$ cat config.mk
export PLATFORM = asap7
export DESIGN_NAME = mic1_exec_ctrl_flat
export DESIGN_NICKNAME = d
export VERILOG_FILES = /design/src/rtl/mic1_exec_ctrl_if.sv /design/src/rtl/mic1_exec_ctrl.sv /design/src/flat_wrapper.sv
export SDC_FILE = /design/constraint.sdc
export NUM_CORES = 1
export LEC_CHECK = 0
export CAP_MARGIN = 40
export CORE_ASPECT_RATIO = 0.7
export CORE_UTILIZATION = 40
export CORNER = WC
export DETAILED_ROUTE_END_ITERATION = 6
export DONT_BUFFER_PORTS = 1
export PLACE_DENSITY = 0.63
export REMOVE_ABC_BUFFERS = 1
export SLEW_MARGIN = 30
export SYNTH_ARGS = -nofsm -noshare
export SYNTH_HDL_FRONTEND = slang
export SYNTH_SLANG_ARGS = --single-unit
$ cat constraint.sdc
# times in ps, capacitances in fF
create_clock -name clk -period 820 [get_ports clk]
set_clock_uncertainty 5 [all_clocks]
set_input_delay 164 -clock clk [delete_from_list [all_inputs] [get_ports clk]]
set_output_delay 164 -clock clk [all_outputs]
set_load 1 [all_outputs]
$ cat src/rtl/mic1_exec_ctrl_if.sv
// Front-panel / datapath bundle for the MIC-1 execution controller.
//   master : front panel + MIC-1 side. Drives the debounced button levels and
//            cpu_halt, and consumes the clock-enable, CPU reset, counter and LEDs.
//   slave  : the controller (mic1_exec_ctrl).
//
// Handshake: there is no valid/ready pair on this bundle. The buttons are
// plain levels, and the controller turns each 0->1 transition into a
// one-cycle press. cpu_ce is a one-cycle qualifier: the datapath executes
// one microinstruction in every cycle where it is high.
//
// dbg_state exposes the controller FSM encoding:
//   0 IDLE, 1 RUN, 2 STEP, 3 HALTED, 4 CPURST.
interface mic1_exec_ctrl_if #(
  parameter int CNT_W = 16
);
  logic             btn_run;
  logic             btn_stop;
  logic             btn_step;
  logic             btn_rst;
  logic             cpu_halt;
  logic             cpu_ce;
  logic             cpu_reset;
  logic [CNT_W-1:0] ucode_cnt;
  logic             led_idle;
  logic             led_run;
  logic             led_halt;
  logic [3:0]       led_step;
  logic [2:0]       dbg_state;

  modport master (
    output btn_run, btn_stop, btn_step, btn_rst, cpu_halt,
    input  cpu_ce, cpu_reset, ucode_cnt, led_idle, led_run, led_halt,
           led_step, dbg_state
  );

  modport slave (
    input  btn_run, btn_stop, btn_step, btn_rst, cpu_halt,
    output cpu_ce, cpu_reset, ucode_cnt, led_idle, led_run, led_halt,
           led_step, dbg_state
  );
endinterface

$ cat src/rtl/mic1_exec_ctrl.sv
// MIC-1 execution controller.
// Turns debounced front-panel button levels into press events and drives the
// MIC-1 datapath with a per-microinstruction clock enable (cpu_ce) and a
// multi-cycle synchronous CPU reset (cpu_reset). Counts executed
// microinstructions, stops on a CPU halt request, and drives the status LEDs.
//
// Ports:
//   clk    : system clock, rising edge
//   reset  : synchronous, active-high block reset
//   bus    : mic1_exec_ctrl_if.slave (buttons, cpu_halt in; cpu_ce,
//            cpu_reset, ucode_cnt, LEDs, dbg_state out)
//
// Parameters:
//   RUN_DIV    : clk cycles per cpu_ce pulse in RUN (>= 1)
//   RST_CYCLES : cycles cpu_reset is held after a reset command (>= 1)
//   CNT_W      : microinstruction counter width (>= 4, feeds led_step)
module mic1_exec_ctrl #(
  parameter int RUN_DIV    = 4,
  parameter int RST_CYCLES = 3,
  parameter int CNT_W      = 16
) (
  input  logic                clk,
  input  logic                reset,
  mic1_exec_ctrl_if.slave     bus
);

  localparam int DIV_W = (RUN_DIV > 1) ? $clog2(RUN_DIV) : 1;
  localparam int RST_W = (RST_CYCLES > 1) ? $clog2(RST_CYCLES) : 1;
  localparam logic [DIV_W-1:0] DIV_LAST = DIV_W'(RUN_DIV - 1);
  localparam logic [RST_W-1:0] RST_LAST = RST_W'(RST_CYCLES - 1);

  typedef enum logic [2:0] {
    S_IDLE   = 3'd0,
    S_RUN    = 3'd1,
    S_STEP   = 3'd2,
    S_HALTED = 3'd3,
    S_CPURST = 3'd4
  } state_t;

  // Button vector layout: [3]=rst, [2]=stop, [1]=step, [0]=run
  logic [3:0]       btn;
  logic [3:0]       prev_q,    prev_d;
  logic [3:0]       press_q,   press_d;
  state_t           state_q,   state_d;
  logic [DIV_W-1:0] div_q,     div_d;
  logic [RST_W-1:0] rst_cnt_q, rst_cnt_d;
  logic [CNT_W-1:0] cnt_q,     cnt_d;

  logic p_rst, p_stop, p_step, p_run;
  logic div_last;
  logic enter_rst;
  logic ce;
  logic cpu_rst;

  assign btn = {bus.btn_rst, bus.btn_stop, bus.btn_step, bus.btn_run};

  // Presses are registered, so a level first seen at edge N acts at edge N+1.
  // prev resets to all ones: a button held through reset must be released
  // and pressed again before it counts.
  always_comb begin
    prev_d  = btn;
    press_d = btn & ~prev_q;
  end

  // Only the highest-priority press in a cycle survives: rst > stop > step > run.
  assign p_rst  = press_q[3];
  assign p_stop = press_q[2] & ~press_q[3];
  assign p_step = press_q[1] & ~(|press_q[3:2]);
  assign p_run  = press_q[0] & ~(|press_q[3:1]);

  assign div_last = (div_q == DIV_LAST);

  // State register
  always_ff @(posedge clk) begin
    if (reset) begin
      prev_q    <= '1;
      press_q   <= '0;
      state_q   <= S_IDLE;
      div_q     <= '0;
      rst_cnt_q <= '0;
      cnt_q     <= '0;
    end else begin
      prev_q    <= prev_d;
      press_q   <= press_d;
      state_q   <= state_d;
      div_q     <= div_d;
      rst_cnt_q <= rst_cnt_d;
      cnt_q     <= cnt_d;
    end
  end

  // Next-state logic
  always_comb begin
    state_d   = state_q;
    div_d     = div_q;
    rst_cnt_d = rst_cnt_q;
    enter_rst = 1'b0;
    case (state_q)
      S_IDLE: begin
        if (p_rst) begin
          state_d   = S_CPURST;
          enter_rst = 1'b1;
        end else if (p_step) begin
          state_d = S_STEP;
        end else if (p_run) begin
          state_d = S_RUN;
          div_d   = '0;
        end
      end
      S_STEP: begin
        if (p_rst) begin
          state_d   = S_CPURST;
          enter_rst = 1'b1;
        end else begin
          state_d = S_IDLE;
        end
      end
      S_RUN: begin
        div_d = div_last ? '0 : div_q + 1'b1;
        if (p_rst) begin
          state_d   = S_CPURST;
          enter_rst = 1'b1;
        end else if (p_stop) begin
          state_d = S_IDLE;
        end else if (bus.cpu_halt) begin
          state_d = S_HALTED;
        end
      end
      S_HALTED: begin
        // Sticky: only a CPU reset leaves HALTED, even if cpu_halt drops.
        if (p_rst) begin
          state_d   = S_CPURST;
          enter_rst = 1'b1;
        end
      end
      S_CPURST: begin
        if (rst_cnt_q == RST_LAST) begin
          state_d = S_IDLE;
        end else begin
          rst_cnt_d = rst_cnt_q + 1'b1;
        end
      end
      default: state_d = S_IDLE;
    endcase
    if (enter_rst) begin
      rst_cnt_d = '0;
    end
    // Clear on CPURST entry wins over a same-cycle step pulse.
    cnt_d = enter_rst ? '0 : cnt_q + CNT_W'(ce);
  end

  // Output logic
  always_comb begin
    ce      = 1'b0;
    cpu_rst = 1'b0;
    case (state_q)
      S_STEP:   ce = 1'b1;
      S_RUN:    ce = div_last & ~bus.cpu_halt & ~p_stop & ~p_rst;
      S_CPURST: cpu_rst = 1'b1;
      default:  ;
    endcase
  end

  assign bus.cpu_ce    = ce;
  assign bus.cpu_reset = cpu_rst;
  assign bus.ucode_cnt = cnt_q;
  assign bus.led_idle  = (state_q == S_IDLE);
  assign bus.led_run   = (state_q == S_RUN);
  assign bus.led_halt  = (state_q == S_HALTED);
  assign bus.led_step  = cnt_q[3:0];
  assign bus.dbg_state = state_q;

endmodule

$ cat src/flat_wrapper.sv
// flat-port wrapper written by rule: the top's interface ports become plain ports
module mic1_exec_ctrl_flat 
#(
  parameter int RUN_DIV    = 4,
  parameter int RST_CYCLES = 3,
  parameter int CNT_W      = 16
)
  (clk, reset, bus_btn_run, bus_btn_stop, bus_btn_step, bus_btn_rst, bus_cpu_halt, bus_cpu_ce, bus_cpu_reset, bus_ucode_cnt, bus_led_idle, bus_led_run, bus_led_halt, bus_led_step, bus_dbg_state);
  mic1_exec_ctrl_if #(.CNT_W(CNT_W)) bus_i ();
  input  logic clk;
  input  logic reset;
  input wire logic [$bits(bus_i.btn_run)-1:0] bus_btn_run;
  input wire logic [$bits(bus_i.btn_stop)-1:0] bus_btn_stop;
  input wire logic [$bits(bus_i.btn_step)-1:0] bus_btn_step;
  input wire logic [$bits(bus_i.btn_rst)-1:0] bus_btn_rst;
  input wire logic [$bits(bus_i.cpu_halt)-1:0] bus_cpu_halt;
  output wire logic [$bits(bus_i.cpu_ce)-1:0] bus_cpu_ce;
  output wire logic [$bits(bus_i.cpu_reset)-1:0] bus_cpu_reset;
  output wire logic [$bits(bus_i.ucode_cnt)-1:0] bus_ucode_cnt;
  output wire logic [$bits(bus_i.led_idle)-1:0] bus_led_idle;
  output wire logic [$bits(bus_i.led_run)-1:0] bus_led_run;
  output wire logic [$bits(bus_i.led_halt)-1:0] bus_led_halt;
  output wire logic [$bits(bus_i.led_step)-1:0] bus_led_step;
  output wire logic [$bits(bus_i.dbg_state)-1:0] bus_dbg_state;
  assign bus_i.btn_run = bus_btn_run;
  assign bus_i.btn_stop = bus_btn_stop;
  assign bus_i.btn_step = bus_btn_step;
  assign bus_i.btn_rst = bus_btn_rst;
  assign bus_i.cpu_halt = bus_cpu_halt;
  assign bus_cpu_ce = bus_i.cpu_ce;
  assign bus_cpu_reset = bus_i.cpu_reset;
  assign bus_ucode_cnt = bus_i.ucode_cnt;
  assign bus_led_idle = bus_i.led_idle;
  assign bus_led_run = bus_i.led_run;
  assign bus_led_halt = bus_i.led_halt;
  assign bus_led_step = bus_i.led_step;
  assign bus_dbg_state = bus_i.dbg_state;
  mic1_exec_ctrl #(.RUN_DIV(RUN_DIV), .RST_CYCLES(RST_CYCLES), .CNT_W(CNT_W)) u_core (.clk(clk), .reset(reset), .bus(bus_i));
endmodule
Yosys cells after proc, flatten, opt, wreduce, memory -nomap -nowiden
Index checks and enable logic that the tools add are counted.
Storage, ports and cells
  flip-flop bits (word level): 31
  input port bits: 7
Operators by class
  bitwise gates (word level): 14
  $add $sub $neg: 3
  multiplexer cells: 19
  reductions and logical operators: 9
  equality and inequality tests: 13
Operators with widths (number)
  2-to-1 mux 3 bit: 9
  adder 16 x 1 -> 16 bit: 1
  case mux 3 bit (5 select lines): 1
  2-to-1 mux 2 bit: 4
  AND reduction 4 bit: 2
  AND 1 bit: 6
  == test 3 x 2 -> 1 bit, second input constant: 2
  inequality test 2 x 1 -> 1 bit, second input constant: 3
  NOT 1 bit: 6
  adder 2 x 1 -> 2 bit, second input constant: 2
  AND 4 bit: 1
  == test 2 bit, second input constant: 2
  inequality test 2 bit, second input constant: 2
  inequality test 4 x 1 -> 1 bit, second input constant: 1
  inequality test 4 x 2 -> 1 bit, second input constant: 1
  NOT 4 bit: 1
  case mux 2 bit (2 select lines): 1
  OR reduction 2 bit: 2
  OR reduction 4 bit: 1
  == test 3 x 1 -> 1 bit, second input constant: 1
  == test 3 bit, second input constant: 1
  zero test 3 bit: 1
  2-to-1 mux 1 bit: 3
  OR reduction 3 bit: 1
  other kinds (3): 3

Logic depth before layout (Yosys ltp)
Gate-level depths: netlist of run 1.
  depth after elaboration: 7
  depth in mapped cells: 7

Worst setup path before layout of run 1
Ideal clock, no wire load.
  path kind: input port to output port
  start point: input bus_cpu_halt
  end point: output bus_cpu_ce
  arrival time: 345.0 ps
  cell stages on the path: 4
  slack: 306.0 ps
  cells stage by stage: OR5x1 > AO21x1 > BUFx2 > INVx1
Between the ends
  word-level cells in the longest chain between the ends: 5
RTL lines
  start, declared: RTL line flat_wrapper.sv:16  | input wire logic [$bits(bus_i.cpu_halt)-1:0] bus_cpu_halt;
  NOT 1 bit: RTL line mic1_exec_ctrl.sv:158  | S_RUN: ce = div_last & ~bus.cpu_halt & ~p_stop & ~p_rst;
  AND 1 bit (3 in a row): RTL line mic1_exec_ctrl.sv:158
  case mux 1 bit (2 select lines): RTL line mic1_exec_ctrl.sv:156  | case (state_q)
  end, declared: RTL line flat_wrapper.sv:17  | output wire logic [$bits(bus_i.cpu_ce)-1:0] bus_cpu_ce;
No other way between the ends.

Final worst setup path of run 1
  start point: register u_core.state_q[0], in the netlist u_core.bus.dbg_state[0]
  end point: output bus_cpu_ce
Between the ends
  word-level cells in the longest chain between the ends: 2
  elaborated cells on any way between the ends: 3
  classes of those cells: 2 x eq/ne; 1 x mux
RTL lines
  start, declared: RTL line mic1_exec_ctrl.sv:44  | state_t state_q, state_d;
  start signal, assigned: RTL line mic1_exec_ctrl.sv:85  | state_q <= state_d;
  == test 3 x 1 -> 1 bit or == test 3 x 2 -> 1 bit (tied branches): RTL line mic1_exec_ctrl.sv:156
  case mux 1 bit (2 select lines) *: RTL line mic1_exec_ctrl.sv:156
Mark *: on every way between the ends. The rest lies on a longest branch, timed or not.

==> impl_summary.txt, run 1 <==
----------------------------------------------------
[Clocking]
  CTS-repair resized insts ... 0
  Number of buffers inserted during clock tree synthesis ... 5
  Postcts setup bufs ... 0
  Clock-pin slew on the worst setup and hold paths ... a little under 50 ps
  Number of clock sinks ... 31
  Clock root buffer master ... BUFx2_ASAP7_75t_R
  CTS H-tree lvls ... 2
  Insertion delay of the later-clocked pin in the worst-skew pair ... between 70 and 80 ps
  CTS tree ... built
  CTS max path bufs ... 2
  CTS Hold Buffers Added ... 0

[Worst hold path]
  Min-Delay Path Class ... in2reg

[Routing]
  First-pass detailed-route iteration total ... 3
  Detailed Route WL ... ~400 um
  Total length of routed M3 wires ... between 150 and 200 um
  Detailed router's first-iteration violation count ... 28
  Routed length per placed instance ... approximately 1.8 um
  M4 Wirelength ... about 40 um
  Overall via count from detail_route ... 1,536
  Count of antenna-violating nets left after detailed routing ... 0
  Length of routed wiring on M2 ... about 160 um
  Detailed-route DRC error count ... 0
  Vias per inst ... 6.74

[GRT]
  Total congestion overflow after global routing ... 0
  Global-route wire length before repair ... roughly 620 um
  Vias in the first global route ... between 1,000 and 1,500
  Overall track demand over capacity in global routing ... between 5 and 6%
  Maximum number of pins on one net before global-route repair ... 19

[Final layout]
  Cell Count, Final, Fillers Out ... ~230
  Cell area after layout ... around 24 um2
  Final-stage net count ... around 190
  Synth-to-Final Area Change ... 2.59%
  Fraction of final layout cells sized beyond drive strength 1 ... between 20 and 30%
  Number of diodes ... 0

[Floorplan]
  Floorplan core area ... around 57 um2
  I/O pin cnt ... 35
  Die X-Extent ... around 11 um
  Initial core utilization ... between 40% and 50%
  # rows ... 23
  Vertical extent of the die ... 8.43 um
  Die Outline Area ... 94.3 um2

[STA]
  Final count of pins violating max slew ... 0
  Summed negative setup slack over all endpoints ... 0 ps
  Worst Hold Margin ... a little over 60 ps
  Max transition margin ... about three fifths
  Final setup violation count ... 0
  Slew at the pin closest to its max-slew limit ... 124 ps
  Final cycle utilization of the critical path ... between 70% and 80%
  F_max ... 1660 MHz
  Final number of hold-violating endpoints ... 0
  RSZ-0062 raised after global routing ... no
  Final critical-path required period ... 602 ps

[Pwr]
  Power per cell area ... 3500 nW/um2
  Leakage power total ... 287 nW
  Sum of internal, switching and leakage power ... between 0.08 and 0.09 mW
  Peak VDD IR ... about 1.3 mV

[Run status]
  Status ... finished clean

[Synth]
  Post-synthesis average cell area ... ~0.12 um2
  Number of flip-flops and latches in the synthesized netlist ... 31
  Number of distinct library cell variants in the gate-level netlist after synthesis ... 24
  Most used flip-flop cell after synthesis ... DFFHQNx1_ASAP7_75t_R
  Sequential share of the synthesized area ... 38.3%
  Synthesis Warnings ... 1
  Total standard cell area after synthesis ... between 20 and 25 um2
  Share of flip-flops with an asynchronous set or reset ... 0%
  Post-synthesis instance total ... 192

[Setup path]
  Worst path arrival time ... 433 ps
  Required time worst endpoint ... about 650 ps
  Peak fanout along the critical path ... 8
  Worst Setup End Kind ... primary output
  Type of element launching the critical path ... flip-flop
  Crit Path Category ... reg2out

[Placed design]
  Cell Count Post-Placement ... 220
  Number of buffers inserted by port buffering ... 0
  Dpl hpwl ... 307 um
  Routability Congestion ... about 0.54
  Cell area after placement ... approximately 24 um2

[Job]
  Max-cap violations ... 0

----------------------------------------------------
==> metrics by stage <==
stage / util, % / setup WS, ps
floorplan: - / 315
CTS: 42.8 / 217
global placement: 41.5 / 299
finish: 42.8 / 218
global route: 42.8 / 199
detailed placement: 41.5 / 297
==> Yosys cell counts, drive strengths merged (4+ instances only) <==
library cell	count	area, um2
DFFHQN	31	9.04
INV	29	1.30
AND3	20	1.75
BUF	18	1.44
OA21	13	1.33
OR3	12	1.05
OR2	10	0.875
AND2	9	0.787
AO21	7	0.627
OAI21	7	0.816
OR4	6	0.612
AOI21	5	0.583
AO31	4	0.933
NAND2	4	0.350
NOR2	4	0.350
OR5	4	0.467
==> layout make-up <==
| cell class | instances | area (um2) |
|---|---|---|
| Inverter | 29 | 1.30 |
| Fill cell | 283 | 32.4 |
| Sequential cell | 31 | 9.04 |
| Multi-Input combinational cell | 114 | 11.8 |
| Clock buffer | 8 | 0.714 |
| Tap cell | 46 | 1.34 |
==> critical path, cell delays in order, from the launching register on <==
cell                  delay, ps
DFFHQNx1_ASAP7_75t_R        112
OR2x2_ASAP7_75t_R            48
OR5x1_ASAP7_75t_R            89
AO21x1_ASAP7_75t_R           73
INVx1_ASAP7_75t_R            33
==> layer usage <==
metal  vias up  GRT usage (%)
M1         612              -
M2         798           11.3
M3          90           9.72
M4          34           2.50
M5           2           2.52
M6           0              0
M7           -              0
==> worst paths after layout <==
path | start | end | slack (ps) | cells past startpoint
worst max register to register | u_core.bus.dbg_state[0]$_SDFFE_PP0P_ | u_core.bus.ucode_cnt[8]$_SDFF_PP0_ | 359 | 5
worst max-delay path | u_core.bus.dbg_state[0]$_SDFFE_PP0P_ | bus_cpu_ce | 218 | 4
worst min register to register | u_core.prev_q[2]$_SDFF_PP1_ | u_core.press_q[2]$_SDFF_PP0_ | 69 | 1
worst min-delay path | reset | u_core.bus.dbg_state[1]$_SDFFE_PP0P_ | 61 | 1
==> report_power, final <==
group / switching [mW] / leakage [nW] / internal, mW / total (mW)
sequential: 0.00266 / 82.0 / 0.0390 / 0.0417
combinational: 0.0106 / 194 / 0.0101 / 0.0209
clock: 0.0115 / 10.8 / 0.0107 / 0.0222
total: 0.0248 / 287 / 0.0598 / 0.0848
==> kinds of logic (layout without fill, tap and decap cells) <==
| group | count (synthesis) | in the layout | synth area share [%] |
|---|---|---|---|
| DFF | 31 | 31 | 38.3 |
| buffers and inverters | 47 | 37 | 11.6 |
| AOI/OAI and AO/OA | 39 | 39 | 19.6 |
| and+or+nand+nor | 72 | 72 | 28.5 |
| xor gates and xnor gates | 3 | 3 | 2.04 |
==> sequential cells by signal, summed over array words and instances, names as in the netlist <==
register              cells
u_core.press_q            4
u_core.prev_q             4
u_core.rst_cnt_q          2
u_core.bus.ucode_cnt     16
u_core.div_q              2
u_core.bus.dbg_state      3
==> cell usage in the layout (no fill, tap or decap), types with 5 or more instances in the layout <==
cell type,instances
AND2x2_ASAP7_75t_R,9
OAI21x1_ASAP7_75t_R,7
OA21x2_ASAP7_75t_R,13
OR2x2_ASAP7_75t_R,10
OR4x1_ASAP7_75t_R,6
OR3x1_ASAP7_75t_R,12
AND3x1_ASAP7_75t_R,20
AO21x1_ASAP7_75t_R,6
AOI21x1_ASAP7_75t_R,5
BUFx2_ASAP7_75t_R,7
DFFHQNx1_ASAP7_75t_R,31
INVx1_ASAP7_75t_R,27
(Power assumes the default switching activity.)
==> inputs of run 2 (changes only) <==
==> constraint.sdc (replaced) <==
# times in ps, capacitances in fF
create_clock -name clk -period 591 [get_ports clk]
set_clock_uncertainty 5 [all_clocks]
set_input_delay 118.2 -clock clk [delete_from_list [all_inputs] [get_ports clk]]
set_output_delay 118.2 -clock clk [all_outputs]
set_load 1 [all_outputs]
==> impl_summary.txt, run 2 (synthesis results as in run 1) <==
----------------------------------------------------
[Pwr]
  Leakage power total ... roughly 290 nW
  Peak VDD IR ... around 1.8 mV
  Power per cell area ... slightly below 5000 nW/um2

[GRT]
  Overall track demand over capacity in global routing ... under 10%
  Global-route wire length before repair ... approximately 640 um
  Total congestion overflow after global routing ... 0
  Maximum number of pins on one net before global-route repair ... 19
  Vias in the first global route ... 1,385

[STA]
  Max transition margin ... ~58%
  Final count of pins violating max slew ... 0
  Final setup violation count ... 0
  Summed negative setup slack over all endpoints ... 0 ps
  RSZ-0062 raised after global routing ... no
  Final number of hold-violating endpoints ... 0
  Slew at the pin closest to its max-slew limit ... ~130 ps
  Final critical-path required period ... about 550 ps
  F_max ... ~1800 MHz
  Final cycle utilization of the critical path ... roughly 93%
  Worst Setup Slack, final ... approximately 43 ps

[Worst hold path]
  Min-Delay Path Class ... in2reg

[Setup path]
  Longest individual stage delay on the worst path ... 111 ps
  Required time worst endpoint ... 468 ps
  Peak fanout along the critical path ... 8
  Crit Path Category ... reg2out
  Worst Setup End Kind ... primary output
  Worst path arrival time ... 425 ps
  Type of element launching the critical path ... flip-flop
  Critical Path Slowest Stage Cell ... DFFHQNx1_ASAP7_75t_R
  Critical path cell sequence ... OR2x2 > OR5x1 > AO21x1 > INVx1
  Sum of buffers and inverters on the critical path ... 1
  Cell class contributing the biggest share of worst-path delay ... simple AND/OR/NAND/NOR gates

[Final layout]
  Final-stage net count ... 188
  Count of filler cells inserted in the layout ... 266
  Fraction of final layout cells sized beyond drive strength 1 ... ~29%
  Synth-to-Final Area Change ... 2.78%
  Commonest cells after routing, fill and taps aside ... 31 x DFFHQNx1_ASAP7_75t_R, 27 x INVx1_ASAP7_75t_R, 20 x AND3x1_ASAP7_75t_R, 13 x OA21x2_ASAP7_75t_R, 12 x OR3x1_ASAP7_75t_R
  Share of the core filled with cells ... around 43%
  Cell area after layout ... between 20 and 25 um2
  Flip-flop count of the largest register after layout ... 16
  Number of diodes ... 0
  Most common cell after layout, fill and taps aside ... DFFHQNx1_ASAP7_75t_R

[Clocking]
  CTS max path bufs ... 2
  Postcts setup bufs ... 0
  Clock-pin slew on the worst setup and hold paths ... 45 ps
  Number of clock sinks ... 31
  CTS-repair resized insts ... 0
  Clock root buffer master ... BUFx2_ASAP7_75t_R
  CTS H-tree lvls ... 2
  CTS tree ... built
  Insertion delay of the later-clocked pin in the worst-skew pair ... around 75 ps
  CTS Hold Buffers Added ... 0
  Number of buffers inserted during clock tree synthesis ... 5

[Routing]
  Overall via count from detail_route ... about 1,500
  First-pass detailed-route iteration total ... 4
  Routed length per placed instance ... roughly 1.7 um
  Detailed-route DRC error count ... 0
  Total length of routed M3 wires ... approximately 170 um
  Detailed router's first-iteration violation count ... 33
  Vias per inst ... roughly 6.6
  M4 Wirelength ... 37 um
  Count of antenna-violating nets left after detailed routing ... 0
  Detailed Route WL ... about 400 um
  DR top layer ... M5
  Length of routed wiring on M2 ... 159 um

[Floorplan]
  # rows ... 23
  Die X-Extent ... about 11 um
  I/O pin cnt ... 35
  Initial core utilization ... a little over two fifths
  Die Outline Area ... between 90 and 100 um2
  Vertical extent of the die ... 8.43 um
  Floorplan core area ... 56.7 um2

[Placed design]
  Number of buffers inserted by port buffering ... 0
  Worst Setup Slack post-DPL ... 131 ps
  Cell area after placement ... roughly 24 um2
  Dpl hpwl ... roughly 300 um
  Routability Congestion ... 0.526

[Run status]
  Status ... finished clean

[Job]
  Max-cap violations ... 0

----------------------------------------------------
run 2: changes by cell type in the layout (fill, tap and decap cells not counted), sizes merged:
cell and delta:
BUF -1, INV +1
run 2: layout make-up:
| type | instances | area, um2 | share of cell area, % |
|---|---|---|---|
| multi-input combinational | 114 | 11.8 | 48.8 |
| sequential | 31 | 9.04 | 37.2 |
| tap | 46 | 1.34 | 5.53 |
| clock buffer | 7 | 0.685 | 2.82 |
| inverter | 29 | 1.30 | 5.35 |
| clock inverter | 1 | 0.0729 | 0.300 |
run 2: routing by layer:
layer / vias up / track usage (%)
M1: 612 / -
M2: 775 / 11.5
M3: 76 / 10.2
M4: 34 / 2.41
M5: 0 / 2.33
M6: 0 / 0
M7: - / 0
run 2: through the flow:
stage,hold slack (ps),total power [mW],instances
global placement,69.4,0.0883,220
global route,12.5,0.122,228
finish,17.7,0.118,228
floorplan,69.2,0.0856,174
detailed placement,70.0,0.0887,220
CTS,17.3,0.119,228
run 2: final timing paths:
path	from	to	slack, ps	cells past startpoint
hold reg to reg	u_core.prev_q[2]$_SDFF_PP1_	u_core.press_q[2]$_SDFF_PP0_	69	1
setup / recovery	u_core.bus.dbg_state[0]$_SDFFE_PP0P_	bus_cpu_ce	43	4
hold / removal	reset	u_core.bus.dbg_state[0]$_SDFFE_PP0P_	18	1
setup reg to reg	u_core.bus.dbg_state[0]$_SDFFE_PP0P_	u_core.bus.ucode_cnt[8]$_SDFF_PP0_	136	5
run 2: power by group:
part	switching, mW	total (mW)	internal (mW)
Combinational	0.0145	0.0286	0.0140
Sequential	0.00368	0.0579	0.0541
Clock	0.0167	0.0320	0.0152
Total	0.0349	0.118	0.0833
==> inputs of run 3 (changes only) <==
--- a/config.mk
+++ b/config.mk
@@ -7,11 +7,12 @@
 export LEC_CHECK = 0
 export CAP_MARGIN = 40
 export CORE_ASPECT_RATIO = 0.7
-export CORE_UTILIZATION = 40
+export CORE_UTILIZATION = 67
 export CORNER = WC
 export DETAILED_ROUTE_END_ITERATION = 6
 export DONT_BUFFER_PORTS = 1
-export PLACE_DENSITY = 0.63
+export GPL_ROUTABILITY_DRIVEN = 0
+export PLACE_DENSITY = 0.92
 export REMOVE_ABC_BUFFERS = 1
 export SLEW_MARGIN = 30
 export SYNTH_ARGS = -nofsm -noshare
==> constraint.sdc (replaced) <==
# times in ps, capacitances in fF
create_clock -name clk -period 670 [get_ports clk]
set_clock_uncertainty 5 [all_clocks]
set_input_delay 134 -clock clk [delete_from_list [all_inputs] [get_ports clk]]
set_output_delay 134 -clock clk [all_outputs]
set_load 1 [all_outputs]
==> impl_summary.txt, run 3 (synthesis results as in run 1) <==
----------------------------------------------------
[Run status]
  Status ... finished clean

[STA]
  F_max ... about 1800 MHz
  Slew at the pin closest to its max-slew limit ... roughly 120 ps
  Final cycle utilization of the critical path ... 84.8%
  RSZ-0062 raised after global routing ... no
  Max transition margin ... roughly 60%
  Summed negative setup slack over all endpoints ... 0 ps
  Final setup violation count ... 0
  Final count of pins violating max slew ... 0
  Final critical-path required period ... approximately 570 ps
  Final number of hold-violating endpoints ... 0

[Placed design]
  Dpl hpwl ... around 290 um
  Cell Count Post-Placement ... 210
  Number of buffers inserted by port buffering ... 0

[Routing]
  Overall via count from detail_route ... ~1,600
  First-pass detailed-route iteration total ... 2
  Detailed Route WL ... ~390 um
  Detailed router's first-iteration violation count ... 46
  Vias per inst ... 7.16
  Count of antenna-violating nets left after detailed routing ... 0
  Detailed-route DRC error count ... 0
  Routed length per placed instance ... between 1.5 and 2 um

[Floorplan]
  Die Outline Area ... roughly 63 um2
  Floorplan core area ... 34.1 um2
  # rows ... 18
  Initial core utilization ... roughly 70%
  I/O pin cnt ... 35
  Die X-Extent ... 9.10 um
  Vertical extent of the die ... about 7 um

[Setup path]
  Worst path arrival time ... 429 ps
  Type of element launching the critical path ... flip-flop
  Worst reg2reg path depth ... 5
  Crit Path Category ... reg2out
  Launch point of the worst reg-to-reg path ... u_core.bus.dbg_state[0]$_SDFFE_PP0P_
  Minimum setup slack among reg-to-reg paths ... about 210 ps
  Peak fanout along the critical path ... 8
  Critical R2R Capture ... u_core.bus.ucode_cnt[8]$_SDFF_PP0_
  Required time worst endpoint ... roughly 530 ps
  Worst Setup End Kind ... primary output

[Final layout]
  Final-stage net count ... 188
  Flip-flop count of the largest register after layout ... 16
  Fraction of final layout cells sized beyond drive strength 1 ... 28.6%
  Most common cell after layout, fill and taps aside ... DFFHQNx1_ASAP7_75t_R
  Cell Count, Final, Fillers Out ... approximately 220
  Share of the core filled with cells ... between 70% and 80%
  Number of diodes ... 0
  Synth-to-Final Area Change ... 1.54%
  Count of filler cells inserted in the layout ... around 180
  Commonest cells after routing, fill and taps aside ... 31 x DFFHQNx1_ASAP7_75t_R, 27 x INVx1_ASAP7_75t_R, 20 x AND3x1_ASAP7_75t_R, 13 x OA21x2_ASAP7_75t_R, 12 x OR3x1_ASAP7_75t_R

[Pwr]
  Peak VDD IR ... 1.42 mV
  Power per cell area ... ~4400 nW/um2
  Leakage power total ... roughly 290 nW

[GRT]
  Total congestion overflow after global routing ... 0
  Overall track demand over capacity in global routing ... 8.13%
  Vias in the first global route ... ~1,500
  Global-route wire length before repair ... about 650 um
  Maximum number of pins on one net before global-route repair ... 19

[Clocking]
  CTS Hold Buffers Added ... 0
  Postcts setup bufs ... 0
  Number of buffers inserted during clock tree synthesis ... 5
  CTS max path bufs ... 2
  CTS H-tree lvls ... 2
  Clock root buffer master ... BUFx2_ASAP7_75t_R
  Clock-pin slew on the worst setup and hold paths ... 48 ps
  Insertion delay of the later-clocked pin in the worst-skew pair ... 76 ps
  CTS-repair resized insts ... 0
  CTS tree ... built
  Number of clock sinks ... 31

[Worst hold path]
  Number of stages on the worst hold path ... 1
  Worst hold path startpoint ... reset
  Min-Delay Endpoint ... u_core.bus.dbg_state[0]$_SDFFE_PP0P_
  Min-Delay Path Class ... in2reg

[Job]
  Max-cap violations ... 0

----------------------------------------------------
-- run 3: how the worst max path moves through the flow --
stage | start | to | cells past startpoint
6_report | u_core.bus.dbg_state[0]$_SDFFE_PP0P_ | bus_cpu_ce | 4
4_1_cts | u_core.bus.dbg_state[0]$_SDFFE_PP0P_ | bus_cpu_ce | 4
3_5_place_dp | u_core.bus.dbg_state[0]$_SDFFE_PP0P_ | bus_cpu_ce | 4
3_3_place_gp | u_core.bus.dbg_state[0]$_SDFFE_PP0P_ | bus_cpu_ce | 4
5_1_grt | u_core.bus.dbg_state[0]$_SDFFE_PP0P_ | bus_cpu_ce | 4
2_1_floorplan | u_core.bus.dbg_state[0]$_SDFFE_PP0P_ | bus_cpu_ce | 4
-- run 3: worst max-delay path, cell delays in order (launching register included) --
cell and delay (ps):
DFFHQNx1_ASAP7_75t_R 112, OR2x2_ASAP7_75t_R 49, OR5x1_ASAP7_75t_R 86, AO21x1_ASAP7_75t_R 72, INVx1_ASAP7_75t_R 32
-- run 3: layer usage --
layer	part of all wire, %	wire length (um)	track usage, %
M7	0	0	0
M2	37	141	17.4
M4	11	44	4.32
M3	47	181	15.6
M6	0	0	0
M5	4.9	19	2.79
-- run 3: cell type report --
class,instances,area [um2],area share (%)
Sequential cell,31,9.04,37.7
Tap cell,36,1.05,4.38
Clock buffer,7,0.685,2.86
Multi-Input combinational cell,114,11.8,49.4
Clock inverter,1,0.0729,0.304
Inverter,29,1.30,5.41
-- run 3: per-stage QoR --
step                area, um2  hold slack [ps]  power, mW  worst slack [ps]
floorplan                22.2             69.2     0.0756               214
global placement         23.2             69.5     0.0774               201
detailed placement       23.2             70.4     0.0782               194
CTS                      24.0             28.9      0.105              98.9
global route             24.0             23.7      0.108              81.4
finish                   24.0             31.3      0.105               102
-- run 3: power breakdown --
part	switching, mW	internal [mW]	leakage [nW]	total, mW
Sequential	0.00333	0.0477	82.0	0.0511
Combinational	0.0127	0.0123	194	0.0252
Clock	0.0148	0.0134	11.9	0.0282
